**src/rtl/vis_stream_ctrl_if.sv**
```systemverilog
// vis_stream_ctrl_if: correlator word bus plus AXI-Stream byte sink seen by vis_stream_ctrl.
// master is the controller side, slave is the correlator/sink side.
interface vis_stream_ctrl_if;
    logic [31:0] revis;
    logic [31:0] imvis;
    logic        valid;
    logic        ready;
    logic        last;
    logic        tvalid;
    logic        tready;
    logic        tlast;
    logic [7:0]  tdata;
    modport master (
        input  revis, imvis, valid, last, tready,
        output ready, tvalid, tlast, tdata
    );
    modport slave (
        output revis, imvis, valid, last, tready,
        input  ready, tvalid, tlast, tdata
    );
endinterface

```
**src/rtl/vis_stream_ctrl.sv**
```systemverilog
// vis_stream_ctrl: frames correlator visibilities into header + 8-byte-per-word AXI-Stream packets.
// Define VIS_STREAM_CHECKSUM_EN to append an XOR checksum byte carrying tlast.
module vis_stream_ctrl #(
    parameter int         COUNT = 16,
    parameter logic [7:0] SYNC0 = 8'hA5,
    parameter logic [7:0] SYNC1 = 8'h5A
) (
    input  logic                      bus_clock,
    input  logic                      bus_rst_n,
    input  logic                      vis_frame_i,
    vis_stream_ctrl_if.master         sig,
    output logic                      busy_o,
    output logic [7:0]                dropped_o
);
    localparam int WW = $clog2(COUNT + 1);
    localparam logic [WW-1:0] CNT = WW'(COUNT);
    localparam logic [2:0] IDLE = 3'd0, HDR = 3'd1, LOAD = 3'd2, DATA = 3'd3, CSUM = 3'd4;
    logic [2:0]    state;
    logic [2:0]    idx;
    logic [15:0]   seq;
    logic [WW-1:0] wcnt;
    logic [55:0]   sh;
    logic          fend;
    logic [7:0]    csum;
    logic          xfer;
    assign xfer = sig.tvalid && sig.tready;
    always_ff @(posedge bus_clock) begin
        if (!bus_rst_n) begin
            state      <= IDLE;
            idx        <= 3'd0;
            seq        <= 16'd0;
            wcnt       <= '0;
            sh         <= 56'd0;
            fend       <= 1'b0;
            csum       <= 8'd0;
            sig.ready  <= 1'b0;
            sig.tvalid <= 1'b0;
            sig.tlast  <= 1'b0;
            sig.tdata  <= 8'd0;
            busy_o     <= 1'b0;
            dropped_o  <= 8'd0;
        end else begin
            if (vis_frame_i && state != IDLE && dropped_o != 8'hFF)
                dropped_o <= dropped_o + 1'b1;
            if (xfer) begin
                csum <= csum ^ sig.tdata;
                idx  <= idx + 1'b1;
            end
            case (state)
                IDLE: if (vis_frame_i) begin
                    state      <= HDR;
                    busy_o     <= 1'b1;
                    sig.tvalid <= 1'b1;
                    sig.tdata  <= SYNC0;
                    idx        <= 3'd0;
                    wcnt       <= '0;
                    csum       <= 8'd0;
                end
                HDR: if (xfer) begin
                    if (idx == 3'd3) begin
                        state      <= LOAD;
                        sig.tvalid <= 1'b0;
                        sig.ready  <= 1'b1;
                    end else
                        sig.tdata <= idx == 3'd0 ? SYNC1 : idx == 3'd1 ? seq[15:8] : seq[7:0];
                end
                LOAD: if (sig.valid && sig.ready) begin
                    state      <= DATA;
                    sig.ready  <= 1'b0;
                    sig.tvalid <= 1'b1;
                    sig.tdata  <= sig.revis[31:24];
                    sh         <= {sig.revis[23:0], sig.imvis};
                    idx        <= 3'd0;
                    wcnt       <= wcnt + 1'b1;
                    fend       <= sig.last || (wcnt + 1'b1 == CNT);
                end
                DATA: if (xfer) begin
                    if (idx == 3'd7) begin
                        if (!fend) begin
                            state      <= LOAD;
                            sig.tvalid <= 1'b0;
                            sig.ready  <= 1'b1;
                        end
`ifdef VIS_STREAM_CHECKSUM_EN
                        else begin
                            // byte 7 is transferring now, so fold it in directly
                            state     <= CSUM;
                            sig.tdata <= csum ^ sig.tdata;
                            sig.tlast <= 1'b1;
                        end
`else
                        else begin
                            state      <= IDLE;
                            busy_o     <= 1'b0;
                            sig.tvalid <= 1'b0;
                            sig.tlast  <= 1'b0;
                            seq        <= seq + 1'b1;
                        end
`endif
                    end else begin
                        sig.tdata <= sh[55:48];
                        sh        <= {sh[47:0], 8'd0};
`ifndef VIS_STREAM_CHECKSUM_EN
                        sig.tlast <= idx == 3'd6 && fend;
`endif
                    end
                end
`ifdef VIS_STREAM_CHECKSUM_EN
                CSUM: if (xfer) begin
                    state      <= IDLE;
                    busy_o     <= 1'b0;
                    sig.tvalid <= 1'b0;
                    sig.tlast  <= 1'b0;
                    seq        <= seq + 1'b1;
                end
`endif
                default: state <= IDLE;
            endcase
        end
    end
endmodule
```
**src/flat_wrapper.sv**
```systemverilog
// flat-port wrapper written by rule: the top's interface ports become plain ports
module vis_stream_ctrl_flat 
#(
    parameter int         COUNT = 16,
    parameter logic [7:0] SYNC0 = 8'hA5,
    parameter logic [7:0] SYNC1 = 8'h5A
)
  (bus_clock, bus_rst_n, vis_frame_i, busy_o, dropped_o, sig_revis, sig_imvis, sig_valid, sig_last, sig_tready, sig_ready, sig_tvalid, sig_tlast, sig_tdata);
  vis_stream_ctrl_if sig_i ();
  input  logic bus_clock;
  input  logic bus_rst_n;
  input  logic vis_frame_i;
  output logic busy_o;
  output logic [7:0] dropped_o;
  input wire logic [$bits(sig_i.revis)-1:0] sig_revis;
  input wire logic [$bits(sig_i.imvis)-1:0] sig_imvis;
  input wire logic [$bits(sig_i.valid)-1:0] sig_valid;
  input wire logic [$bits(sig_i.last)-1:0] sig_last;
  input wire logic [$bits(sig_i.tready)-1:0] sig_tready;
  output wire logic [$bits(sig_i.ready)-1:0] sig_ready;
  output wire logic [$bits(sig_i.tvalid)-1:0] sig_tvalid;
  output wire logic [$bits(sig_i.tlast)-1:0] sig_tlast;
  output wire logic [$bits(sig_i.tdata)-1:0] sig_tdata;
  assign sig_i.revis = sig_revis;
  assign sig_i.imvis = sig_imvis;
  assign sig_i.valid = sig_valid;
  assign sig_i.last = sig_last;
  assign sig_i.tready = sig_tready;
  assign sig_ready = sig_i.ready;
  assign sig_tvalid = sig_i.tvalid;
  assign sig_tlast = sig_i.tlast;
  assign sig_tdata = sig_i.tdata;
  vis_stream_ctrl #(.COUNT(COUNT), .SYNC0(SYNC0), .SYNC1(SYNC1)) u_core (.bus_clock(bus_clock), .bus_rst_n(bus_rst_n), .vis_frame_i(vis_frame_i), .sig(sig_i), .busy_o(busy_o), .dropped_o(dropped_o));
endmodule
```
**config.mk**
```make
export PLATFORM = asap7
export DESIGN_NAME = vis_stream_ctrl_flat
export DESIGN_NICKNAME = d
export VERILOG_FILES = /design/src/rtl/vis_stream_ctrl_if.sv /design/src/rtl/vis_stream_ctrl.sv /design/src/flat_wrapper.sv
export SDC_FILE = /design/constraint.sdc
export NUM_CORES = 1
export LEC_CHECK = 0
export ABC_AREA = 1
export BUFFER_PORTS_ARGS = -buffer_cell BUFx2_ASAP7_75t_R
export CAP_MARGIN = 20
export CORE_MARGIN = 1.5
export CORE_UTILIZATION = 45
export CORNER = BC
export CTS_CLUSTER_SIZE = 16
export DETAILED_ROUTE_END_ITERATION = 16
export PLACE_DENSITY = 0.64
export SLEW_MARGIN = 20
export SYNTH_ARGS = -nofsm -noshare
export SYNTH_HDL_FRONTEND = slang
export SYNTH_SLANG_ARGS = --single-unit
```
**constraint.sdc**
```tcl
# times in ps, capacitances in fF
create_clock -name bus_clock -period 270 [get_ports bus_clock]
set_clock_uncertainty 10 [all_clocks]
set_input_delay 27 -clock bus_clock [delete_from_list [all_inputs] [get_ports bus_clock]]
set_output_delay 27 -clock bus_clock [all_outputs]
set_load 5 [all_outputs]
```
==> impl.org, run 1 <==
** STA
- Slew of the pin with the lowest slew margin :: roughly 99 ps
- After routing, the total negative slack on setup checks comes to 0 ps.
- Final critical-path share of the clock period :: 0.899
- Timing would allow up to 4120 MHz.
- Post-Route Hold Slack :: 1.15 ps
- Setup repair after global routing left no endpoint under its margin.
- Setup Viol. Count Final :: 0
- Final-report hold violation count :: 0
- Relative slew slack :: 0.690
- Final max-slew violation count :: 0
- Shortest clock period the worst path allows after layout :: 243 ps

** Clocking
- Post-CTS repair changed the size of 0 cells.
- TritonCTS built the clock tree.
- Clock transition at the register clock pins on the worst setup and hold paths after CTS :: 23 ps
- Clock latency on the worst-skew pair :: 50 ps
- The clock passes through at most 2 buffers.
- Clock tree synthesis found a total of a little over 100 sinks.
- The root buffer cell chosen for the clock tree is BUFx4.
- In this run, CTS created clock tree buffers numbering 9.
- Clock H-tree levels :: 3

** Critical path
- Critical path cell sequence :: BUFx3, INVx6, OR2x2, NAND2x1, NAND3x2, BUFx3, OAI21x1, AOI21x1
- Biggest fanout along the worst timing path :: 23
- The slowest stage of the critical path is the DFFHQNx1 cell.
- Library cell appearing most often on the critical path :: BUFx3
- Critical Path Source Type :: register
- Critical path class :: register to register
- Required time reported for the critical path endpoint :: 298 ps
- The largest single stage delay on the critical path is 61 ps.
- Arrival time of the worst setup path :: ~270 ps
- Endpoint class of the critical path :: register

** Place
- Area post-placement :: 92.4 µm²
- Including well taps, the total number of placed cells is 837.
- Total of buffers placed on input and output ports :: 89
- Detailed Place HPWL :: 1310 µm
- RD Place Congestion :: between 0.5 and 0.6

** Min path
- Hold WC Path Type :: primary input to register

** Synth
- Share of synthesized area occupied by flip-flops and latches :: 0.351
- Mapped Cells :: 671
- Number of warnings printed during yosys synthesis :: 1
- Synthesis instantiated 33 different standard cells from the library.
- For this run, the leading register cell type out of synthesis is DFFHQNx1.
- Asr flop ratio synth :: 0
- The number of nets handed over by synthesis was 741.
- The mapped netlist covers 84.7 µm².
- Register bit total from synthesis :: 102
- A synthesized cell averages 0.126 µm².

** Floorplan
- The initial utilization of the core area, before any placement, comes to 0.459.
- The die is ~17 µm tall.
- I/O pin cnt :: 90
- The die covers between 200 and 300 µm².
- The initialized floorplan defines 50 standard-cell rows.
- The core region is 184 µm².
- Measured along the x axis, the die boundary spans 16.7 µm.

** Global routing
- Largest net degree at the start of global routing :: 43
- Total GRT Usage :: 0.0753
- The via count of the first global-routing pass is 5939.
- Summed over all layers, the global routing overflow is 0.
- The first global-routing pass estimated 2800 µm of wire.

** Routing
- Dividing the detail-routed wire length by the instance count gives 1.85 µm.
- Count of nets left with antenna violations after detail routing :: 0
- Before antenna repair, the detailed router went through 3 iterations.
- The routed layout has 6143 vias.
- In this run, the number of DRC markers left after iteration 0 of detailed routing was 127.
- Summed over all layers, the routed wires come to 1720 µm.
- Drt via density :: 6.64
- In the routed design, unresolved DRC markers number 0.

** Layout
- Commonest cells after routing, fill and taps aside :: BUFx2 (162), NOR2x1 (102), DFFHQNx1 (102)
- After routing the design area is 100 µm².
- Leaving out fill and tap cells, the most frequent cell in the layout is BUFx2.
- Area taken by multi-input logic gates :: 48.6 µm²
- Final Net Count :: 890
- Count of placed standard cells in the final layout, fillers left out :: 925
- Area added between synthesis and finish :: 18.0%
- Ratio of cells with drive above 1 in the final layout :: 0.303
- Antenna fix cells :: 0
- Register cell area after layout :: 29.7 µm²
- After filler insertion, the fill cell instance count of the layout stands at 1000.

** Run status
- The run finished with clean final reports.

** Power and ir drop
- Post-layout power :: 1.51 mW
- Leakage Power :: 55.5 nW
- Peak VDD IR :: between 0.004 and 0.005 V
- Power per unit of standard cell area :: 15100 mW/mm²

** Flow run
- Max-cap violations :: 0
## synth_stat cells (2+ instances only)
| cell type | number | area, µm² |
|---|---|---|
| BUFx2 | 26 | 1.90 |
| OA21x2 | 8 | 0.816 |
| AOI22x1 | 10 | 1.46 |
| INVx1 | 59 | 2.58 |
| NAND3x1 | 8 | 1.28 |
| OAI21x1 | 84 | 9.80 |
| AND2x2 | 24 | 2.10 |
| OR4x1 | 2 | 0.204 |
| OR2x2 | 3 | 0.262 |
| AND3x1 | 14 | 1.22 |
| BUFx6f | 4 | 0.583 |
| AND4x1 | 4 | 0.408 |
| AO21x1 | 75 | 6.56 |
| DFFHQNx1 | 102 | 29.7 |
| NAND2x2 | 2 | 0.292 |
| XNOR2x2 | 2 | 0.321 |
| OA211x2 | 4 | 0.467 |
| INVx2 | 2 | 0.117 |
| NOR3x1 | 5 | 0.802 |
| NOR2x2 | 4 | 0.583 |
| XOR2x2 | 5 | 0.802 |
| AOI21x1 | 76 | 8.86 |
| NOR2x1 | 102 | 8.92 |
| BUFx3 | 7 | 0.612 |
| NAND2x1 | 31 | 2.71 |
## routing by layer
layer  vias up  track usage  wire [µm]
M7           -            0          0
M6           0            0          0
M5           0       0.0277         74
M4          66       0.0189        124
M3         273        0.153        858
M2        3276        0.165        657
M1        2528            -          -
## flip-flops by register name, indices dropped and copies added, names as in the netlist, 2 cells and up
| name | count |
|---|---|
| u_core.dropped_o | 8 |
| u_core.idx | 3 |
| u_core.seq | 16 |
| u_core.sh | 56 |
| u_core.sig.tdata | 8 |
| u_core.state | 2 |
| u_core.wcnt | 5 |
## through the flow
stage,utilization,setup WS [ps]
4_1_cts,0.542,30.2
6_report,0.542,27.3
2_1_floorplan,-,56.0
3_3_place_gp,0.501,35.7
3_5_place_dp,0.501,34.1
5_1_grt,0.542,18.4
## worst max-delay path: cells and delay by family, from the launching register on
kind            cells  cell delay [ps]
buf+inv             3               74
flops               1               61
simple gates        3               49
compound gates      2               26
## area by class of cell
class,count,area share
Timing Repair Buffer,178,0.136
Clock inverter,3,0.00219
Tap cell,100,0.0292
Clock buffer,13,0.0210
Inverter,62,0.0282
Multi-Input combinational cell,467,0.486
Sequential cell,102,0.298
## cells by family after synthesis
logic type,count (synthesis),synth area share
compound gates,259,0.334
simple gates,201,0.226
flops,102,0.351
buf+inv,102,0.0754
xor+xnor,7,0.0133
## power breakdown
group          switching (mW)  total [mW]  internal [mW]  leakage, nW
registers              0.0482       0.710          0.662         16.7
logic                   0.226       0.390          0.163         36.8
clock network           0.200       0.414          0.214         2.02
## repair_timing
item                                   4_1_cts  5_1_grt
endpoints found under the hold margin       62        0
setup buffers                                0        0
hold buffers                                72        0
## path summary, 6_finish.rpt
path | start | cells after the start | slack (ps) | endpoint
worst max-delay path | u_core.state[0] | 8 | 27 | u_core.sh[10]
worst max register to register | u_core.state[0] | 8 | 27 | u_core.sh[10]
worst min register to register | u_core.sh[48] | 1 | 26 | u_core.sh[48]
worst min-delay path | bus_rst_n | 3 | 1 | u_core.seq[7]
No activity file was read; power rests on OpenSTA's default activity.
==> run 2: changes to the inputs <==
--- a/config.mk
+++ b/config.mk
@@ -8,6 +8,7 @@
 export ABC_AREA = 1
 export BUFFER_PORTS_ARGS = -buffer_cell BUFx2_ASAP7_75t_R
 export CAP_MARGIN = 20
+export CORE_ASPECT_RATIO = 1.5
 export CORE_MARGIN = 1.5
 export CORE_UTILIZATION = 45
 export CORNER = BC
==> constraint.sdc (replaced) <==
# times in ps, capacitances in fF
create_clock -name bus_clock -period 250 [get_ports bus_clock]
set_clock_uncertainty 10 [all_clocks]
set_input_delay 25 -clock bus_clock [delete_from_list [all_inputs] [get_ports bus_clock]]
set_output_delay 25 -clock bus_clock [all_outputs]
set_load 5 [all_outputs]
==> run 2 against run 1 <==
Effect of this change:
- worst setup slack got worse by 12 ps
- sequential power increased by 7.9%
- utilization increased by 0.77 points
- register-to-register slack got worse by 12 ps
- wire length decreased by 3.3%
- maximum frequency increased by 3.3%
- critical path depth unchanged
- critical endpoint is now u_core.sh[34]
- largest power group unchanged
- highest routed layer unchanged
==> impl.org, run 2 (same netlist as run 1, synthesis figures left out) <==
** Run status
- The run finished with clean final reports.

** STA
- The count of final setup violators came to 0 (unchanged).
- Shortest clock period the worst path allows after layout :: 235 ps (-7.79 ps)
- Relative slew slack :: 0.656 (-0.0341)
- The worst hold slack after final layout is 2.69 ps (+1.54 ps).
- Setup repair after global routing left no endpoint under its margin.
- Maximum clock frequency :: 4260 MHz (+3.3%)
- Final max-slew violation count :: 0 (unchanged)
- The number of hold-slack violations in the final timing report was 0 (unchanged).
- The accumulated negative setup slack came to 0 ps (unchanged).
- Worst setup slack after layout :: 15.1 ps (-12.2 ps)
- Final critical-path share of the clock period :: 0.940 (+0.0408)
- Slew of the pin with the lowest slew margin :: 110 ps (+10.9 ps)

** Critical path
- The worst setup path is captured at a register.
- Logic depth of the worst register-to-register path :: 8 (unchanged)
- Reg2Reg Setup Slack :: 15 ps (-12 ps)
- Critical Path Source Type :: register
- Biggest fanout along the worst timing path :: 47 (+100%)
- Arrival time of the worst setup path :: 262 ps (-9 ps)
- By startpoint and endpoint, the worst setup path is classified as register to register.
- The data required time at the worst endpoint is 277 ps (-21 ps).
- R2r startpoint :: u_core.state[0]
- In this run the worst setup path begins at u_core.state[0].

** Layout
- Non-Filler Cell Area, Final :: 101 µm² (+1.2%)
- Most frequent standard cell in the layout excluding fill and tap cells :: BUFx2
- Registers with the most flip-flops :: u_core.sh x56, u_core.seq x16
- u_core.sh holds more flip-flops than any other register.
- Antenna fix cells :: 0 (unchanged)
- Final Net Count :: 897 (+0.79%)
- Fillers :: 1005 (+0.50%)
- Register cell area after layout :: 29.7 µm² (unchanged)
- Area added between synthesis and finish :: 19.4%
- The area taken by multi-input logic gates came to 48.6 µm² (unchanged).
- Leaving out fill and tap cells, the most frequent cells in the layout are BUFx2 (167), NOR2x1 (102), DFFHQNx1 (102).
- Ratio of cells with drive above 1 in the final layout :: 0.308 (+0.00503)
- Largest register FFs :: 56 (unchanged)

** Floorplan
- The count of pins on the block boundary is 90 (unchanged).
- The starting utilization of the core area is 0.460 (+0.000836).
- Floorplan Core Area :: 184 µm² (-0.18%)
- The site row count was 61 (+22%).
- Die extent in x :: 14.2 µm (-15%)
- Die Area :: 281 µm² (+0.61%)
- The die height was 19.8 µm (+18%).

** Clocking
- Clock transition at the register clock pins on the worst setup and hold paths after CTS :: 22 ps (about the same)
- TritonCTS clock tree :: done
- The insertion delay of the later-clocked pin in the worst-skew pair came to 50 ps (about the same).
- Total setup buffers inserted after CTS :: 0 (unchanged)
- The number of sinks handled by clock tree synthesis came to 102 (unchanged).
- Number of clock buffers inserted by TritonCTS :: 9 (unchanged)
- The post-cts gate resize count came to 0 (unchanged).
- Clock H-tree levels :: 3 (unchanged)
- Cts-stage hold buffer count :: 76 (+5.6%)
- The maximum count of clock buffers along a single path is 2 (unchanged).
- Clk Tree Root Cell :: BUFx4

** Flow run
- The number of max-cap violations was 0 (unchanged).

** Global routing
- Total GRT Usage :: 0.0733 (-0.00200)
- The global route total overflow is 0 (unchanged).
- Largest net degree at the start of global routing :: 51 (+19%)
- First-pass GRT wire length :: 2690 µm (-4.0%)
- The via count of the first global-routing pass was 5956 (+0.29%).

** Place
- Detailed Place HPWL :: 1290 µm (-1.5%)
- The setup slack after placement came to 18.6 ps (-15.5 ps).
- Area post-placement :: 93.5 µm² (+1.2%)
- The routability congestion estimate was 0.542 (-2.5%).
- Total of buffers placed on input and output ports :: 89 (unchanged)

** Routing
- # DRC :: 0 (unchanged)
- Iteration-0 DRC Markers :: 114 (-10%)
- Count of nets left with antenna violations after detail routing :: 0 (unchanged)
- The via-per-instance ratio is 6.30 (-5.1%).
- The via total after detailed routing was 6004 (-2.3%).
- Number of search-and-repair iterations in the first detailed-routing pass :: 2 (-1)
- The average wire per standard cell is 1.74 µm (-6.1%).
- The total wirelength of the detailed-routed design was 1660 µm (-3.3%).

** Power and ir drop
- Power per unit of standard cell area :: 15900 mW/mm² (+4.9%)
- Leakage Power :: 56.1 nW (+1.0%)
- The maximum vdd drop was 0.00533 V (+28%).

** Min path
- Hold Startpoint :: sig_revis[30]
- The path class of the tightest hold or removal check is primary input to register.
- The number of cells on the worst hold path came to 6 (+3).
-- run 2: worst paths after layout --
path	end
worst min register to register	u_core.sh[50]
worst min-delay path	u_core.sig.tdata[6]
worst max register to register	u_core.sh[34]
worst max-delay path	u_core.sh[34]
-- run 2: critical path: stages (launching register included) --
cell and delay [ps]:
DFFHQNx1 38, BUFx3 26, NOR2x2 21, NOR2x1 16, NAND2x1 17, NAND3x2 17, BUFx6f 33, OAI21x1 15
AOI21x1 12
-- run 2: report_power, final --
| part | switching (mW) | internal (mW) | total, mW |
|---|---|---|---|
| combinational | 0.244 | 0.178 | 0.422 |
| clock | 0.206 | 0.214 | 0.420 |
| sequential | 0.0511 | 0.715 | 0.766 |
| total | 0.501 | 1.11 | 1.61 |
-- run 2: cell type report --
type                    instances  area share
multi-input cells             467       0.480
flip-flops and latches        102       0.294
repair buffers                185       0.142
well taps                     122      0.0352
inverters                      62      0.0278
clock buffers                  14      0.0203
clock inverters                 1    0.000720
-- run 2: per-stage QoR --
| step | cells | total power [mW] | util |
|---|---|---|---|
| after floorplan | 671 | 1.13 | - |
| after global placement | 862 | 1.19 | 0.508 |
| after detailed placement | 862 | 1.19 | 0.508 |
| after CTS | 953 | 1.62 | 0.550 |
| after global routing | 953 | 1.65 | 0.550 |
| final | 953 | 1.61 | 0.550 |
-- run 2: per-layer routing --
layer	share of wire	track usage	wire length [µm]
M7	0	0	0
M6	0	0	0
M5	0.048	0.0261	79
M4	0.049	0.0193	81
M3	0.53	0.160	876
M2	0.37	0.150	622
==> run 3: changes to the inputs <==
--- a/config.mk
+++ b/config.mk
@@ -12,6 +12,7 @@
 export CORE_MARGIN = 1.5
 export CORE_UTILIZATION = 45
 export CORNER = BC
+export CTS_CLUSTER_DIAMETER = 30
 export CTS_CLUSTER_SIZE = 16
 export DETAILED_ROUTE_END_ITERATION = 16
 export PLACE_DENSITY = 0.64
==> constraint.sdc (replaced) <==
# times in ps, capacitances in fF
create_clock -name bus_clock -period 290 [get_ports bus_clock]
set_clock_uncertainty 10 [all_clocks]
set_input_delay 29 -clock bus_clock [delete_from_list [all_inputs] [get_ports bus_clock]]
set_output_delay 29 -clock bus_clock [all_outputs]
set_load 5 [all_outputs]
==> run 3 against run 2 <==
Effect of this change:
- first-iteration DRC count up 28%
- sequential share of layout area grew 0.46 points
- global-route usage up 0.24 points
- cell area down 1.6%
- wire length is 3.1% higher
- register-to-register slack gained 6 ps
- maximum frequency is 13% lower
- count of clock-buffer cells in the layout is the same
- worst hold slack better by 0.28 ps
- critical endpoint is now u_core.sh[13]
- largest power group unchanged
==> impl.org, run 3 (same netlist as run 1, synthesis figures left out) <==
** Run status
- The run finished with clean final reports.

** Power and ir drop
- The switching fraction of total power came to 0.323 (+0.0121).
- Leakage Power :: 53.9 nW (-4.0%)
- The power per cell area is 13800 mW/mm² (-13%).
- The power consumption was 1.38 mW (-14%).
- Cell internal power dissipation :: 0.933 mW (-16%)
- The net switching power of the design was 0.446 mW (-11%).
- The combinational cell fraction of total power was 0.259 (-0.003).
- The clock network power share is 0.259 (-0.002).
- Seq pwr share :: 0.482 (+0.006)
- The maximum vdd drop came to 0.00578 V (+8.5%).

** Floorplan
- The x dimension of the die was 14.2 µm (unchanged).
- The starting utilization of the core area was 0.460 (unchanged).
- The site row count is 61 (unchanged).
- The total core area came to 184 µm² (unchanged).
- I/O pin cnt :: 90 (unchanged)
- Height of the die :: 19.8 µm (unchanged)
- The total die area was 281 µm² (unchanged).

** Critical path
- Required time reported for the critical path endpoint :: 317 ps (+40 ps)
- The reg2reg setup slack came to 21 ps (+6 ps).
- Endpoint class of the critical path :: register
- The worst register-to-register path ends at u_core.sh[13].
- In this run the critical register-to-register path is launched from u_core.state[0].
- The count of buffer and inverter cells on the critical path was 2 (unchanged).
- Critical path class :: register to register
- Logic depth of the worst register-to-register path :: 7 (-1)
- Crit path max-delay cell type :: DFFHQNx1
- Critical path cell sequence :: NOR2x2, INVx2, BUFx6f, NOR2x1, AO21x1, OAI21x1, AOI21x1
- In this run the worst setup path begins at u_core.state[0].
- The maximum net fanout on the critical path came to 65 (+38%).
- Critical path's top delay family :: flip-flops
- STA classifies the critical path startpoint as a register.
- Largest stage delay, worst path :: 68 ps (+30 ps)
- The arrival time of data at the critical path endpoint is 296 ps (+34 ps).

** Min path
- Hold Startpoint :: sig_last
- Hold WC Path Type :: primary input to register
- The worst hold path terminates at u_core.fend.
- The number of cells on the worst hold path was 5 (-1).

** Layout
- Largest register FFs :: 56 (unchanged)
- The fraction of final layout cells with drive strength greater than 1 came to 0.294 (-0.0136).
- The final net count is 880 (-1.9%).
- In the layout the commonest cells are BUFx2 (159), NOR2x1 (102), DFFHQNx1 (102).
- The number of filler cells placed in the layout came to 973 (-3.2%).
- Registers with the most flip-flops :: u_core.sh x56, u_core.seq x16
- Area taken by multi-input logic gates :: 48.6 µm² (unchanged)
- Relative to the synthesized area, the layout overhead comes to 17.6%.
- The storage element area is 29.7 µm² (unchanged).
- Core Util, Final :: 0.541 (-0.00855)
- Most frequent standard cell in the layout excluding fill and tap cells :: BUFx2
- Ranked by flip-flop count, first place goes to u_core.sh.
- The antenna diode count is 0 (unchanged).

** Flow run
- The number of max-cap violations is 0 (unchanged).

** Clocking
- The insertion delay of the later-clocked pin in the worst-skew pair came to 51 ps (about the same).
- The total clock buffers created by CTS is 9 (unchanged).
- The number of buffers inserted to repair setup after CTS came to 0 (unchanged).
- TritonCTS built the clock tree.
- The level count of the clock H-tree was 3 (unchanged).
- The number of sinks handled by clock tree synthesis is 102 (unchanged).
- The cell sitting at the root of the clock tree is a BUFx4.
- Deepest clock path buffer count :: 2 (unchanged)
- Clock transition at the register clock pins on the worst setup and hold paths after CTS :: 25 ps (+2 ps)

** STA
- Slew of the pin with the lowest slew margin :: 143 ps (+33.3 ps)
- RSZ-0062 raised after global routing :: no
- The max-slew violation total from the final report came to 0 (unchanged).
- Relative slew slack :: 0.552 (-0.104)
- The fraction of the cycle the final worst path needs was 0.927 (-0.0130).
- The achievable frequency is 3720 MHz (-13%).
- Final-report hold violation count :: 0 (unchanged)
- TNS Setup :: 0 ps (unchanged)
- The count of final setup violators came to 0 (unchanged).
- Shortest clock period the worst path allows after layout :: 269 ps (+33.8 ps)

** Routing
- The number of nets still failing antenna checks after routing came to 0 (unchanged).
- Via count :: 6040 (+0.60%)
- Iteration-0 DRC Markers :: 146 (+28%)
- Detail-routed net length per standard cell :: 1.82 µm (+4.8%)
- The post-route DRC violation count came to 0 (unchanged).
- The via-per-instance ratio was 6.45 (+2.3%).
- Number of search-and-repair iterations in the first detailed-routing pass :: 3 (+1)
- Total wirelength of the detailed-routed design :: 1710 µm (+3.1%)

** Global routing
- Total GRT Usage :: 0.0757 (+0.00237)
- Vias in the first global route :: 6035 (+1.3%)
- The largest net degree at the start of global routing came to 66 (+29%).
- First-pass GRT wire length :: 2780 µm (+3.4%)
- The global route total overflow is 0 (unchanged).

** Place
- The routability congestion estimate is 0.539 (-0.46%).
- Total of buffers placed on input and output ports :: 89 (unchanged)
- The half-perimeter wire length of the detailed placement result was 1300 µm (+0.37%).
==> run 3: cell count changes in the layout (fill, tap and decap cells not counted), sizes merged <==
cell     change
CKINVDC      +1
BUF         -17
==> run 3: worst register-to-register path: cells and delay by family (launching register included) <==
kind            cells  stage delay [ps]
compound gates      3               37
buf+inv             2               43
simple gates        2               98
flops               1               68
==> run 3: layer usage <==
layer | vias up | GRT usage | wire length, µm
M3 | 219 | 0.164 | 910
M4 | 70 | 0.0193 | 95
M5 | 0 | 0.0309 | 96
M1 | 2508 | - | -
M2 | 3243 | 0.153 | 608
M7 | - | 0 | 0
M6 | 0 | 0 | 0
==> run 3: how the worst max path moves through the flow <==
stage                                 to  slack, ps  cells after the start
final                      u_core.sh[13]         21                      7
after global routing       u_core.sh[20]         16                      7
after CTS                  u_core.sh[20]         32                      6
after detailed placement   u_core.sh[20]         36                      6
after global placement     u_core.sh[29]         37                      7
after floorplan           u_core.seq[12]         76                      8
==> run 3: what timing repair did <==
action / 4_1_cts / 5_1_grt
gates resized for setup: 0 / 0
hold buffers: 68 / 0
hold endpoints to repair: 62 / 0
==> run 3: stage by stage <==
step	area (µm²)	cells	setup WS [ps]	hold slack [ps]
2_1_floorplan	84.7	671	76.0	24.1
3_3_place_gp	92.4	853	37.3	25.1
3_5_place_dp	92.4	853	35.8	25.7
4_1_cts	99.6	937	32.2	0.214
5_1_grt	99.6	937	15.9	0.421
6_report	99.6	937	21.2	2.97
==> run 3: cell type report <==
cell class,instances,share of cell area
timing repair buffer,168,0.127
clock buffer,14,0.0186
sequential,102,0.299
tap,122,0.0357
clock inverter,2,0.00424
inverter,62,0.0282
multi-input combinational,467,0.488
==> run 3: power by group through the flow <==
| stage | logic [mW] | registers, mW | clock network (mW) |
|---|---|---|---|
| global route | 0.374 | 0.669 | 0.374 |
| floorplan | 0.296 | 0.677 | 0 |
| CTS | 0.358 | 0.665 | 0.361 |
| finish | 0.357 | 0.665 | 0.357 |
| detailed placement | 0.337 | 0.688 | 0 |
| global placement | 0.334 | 0.687 | 0 |
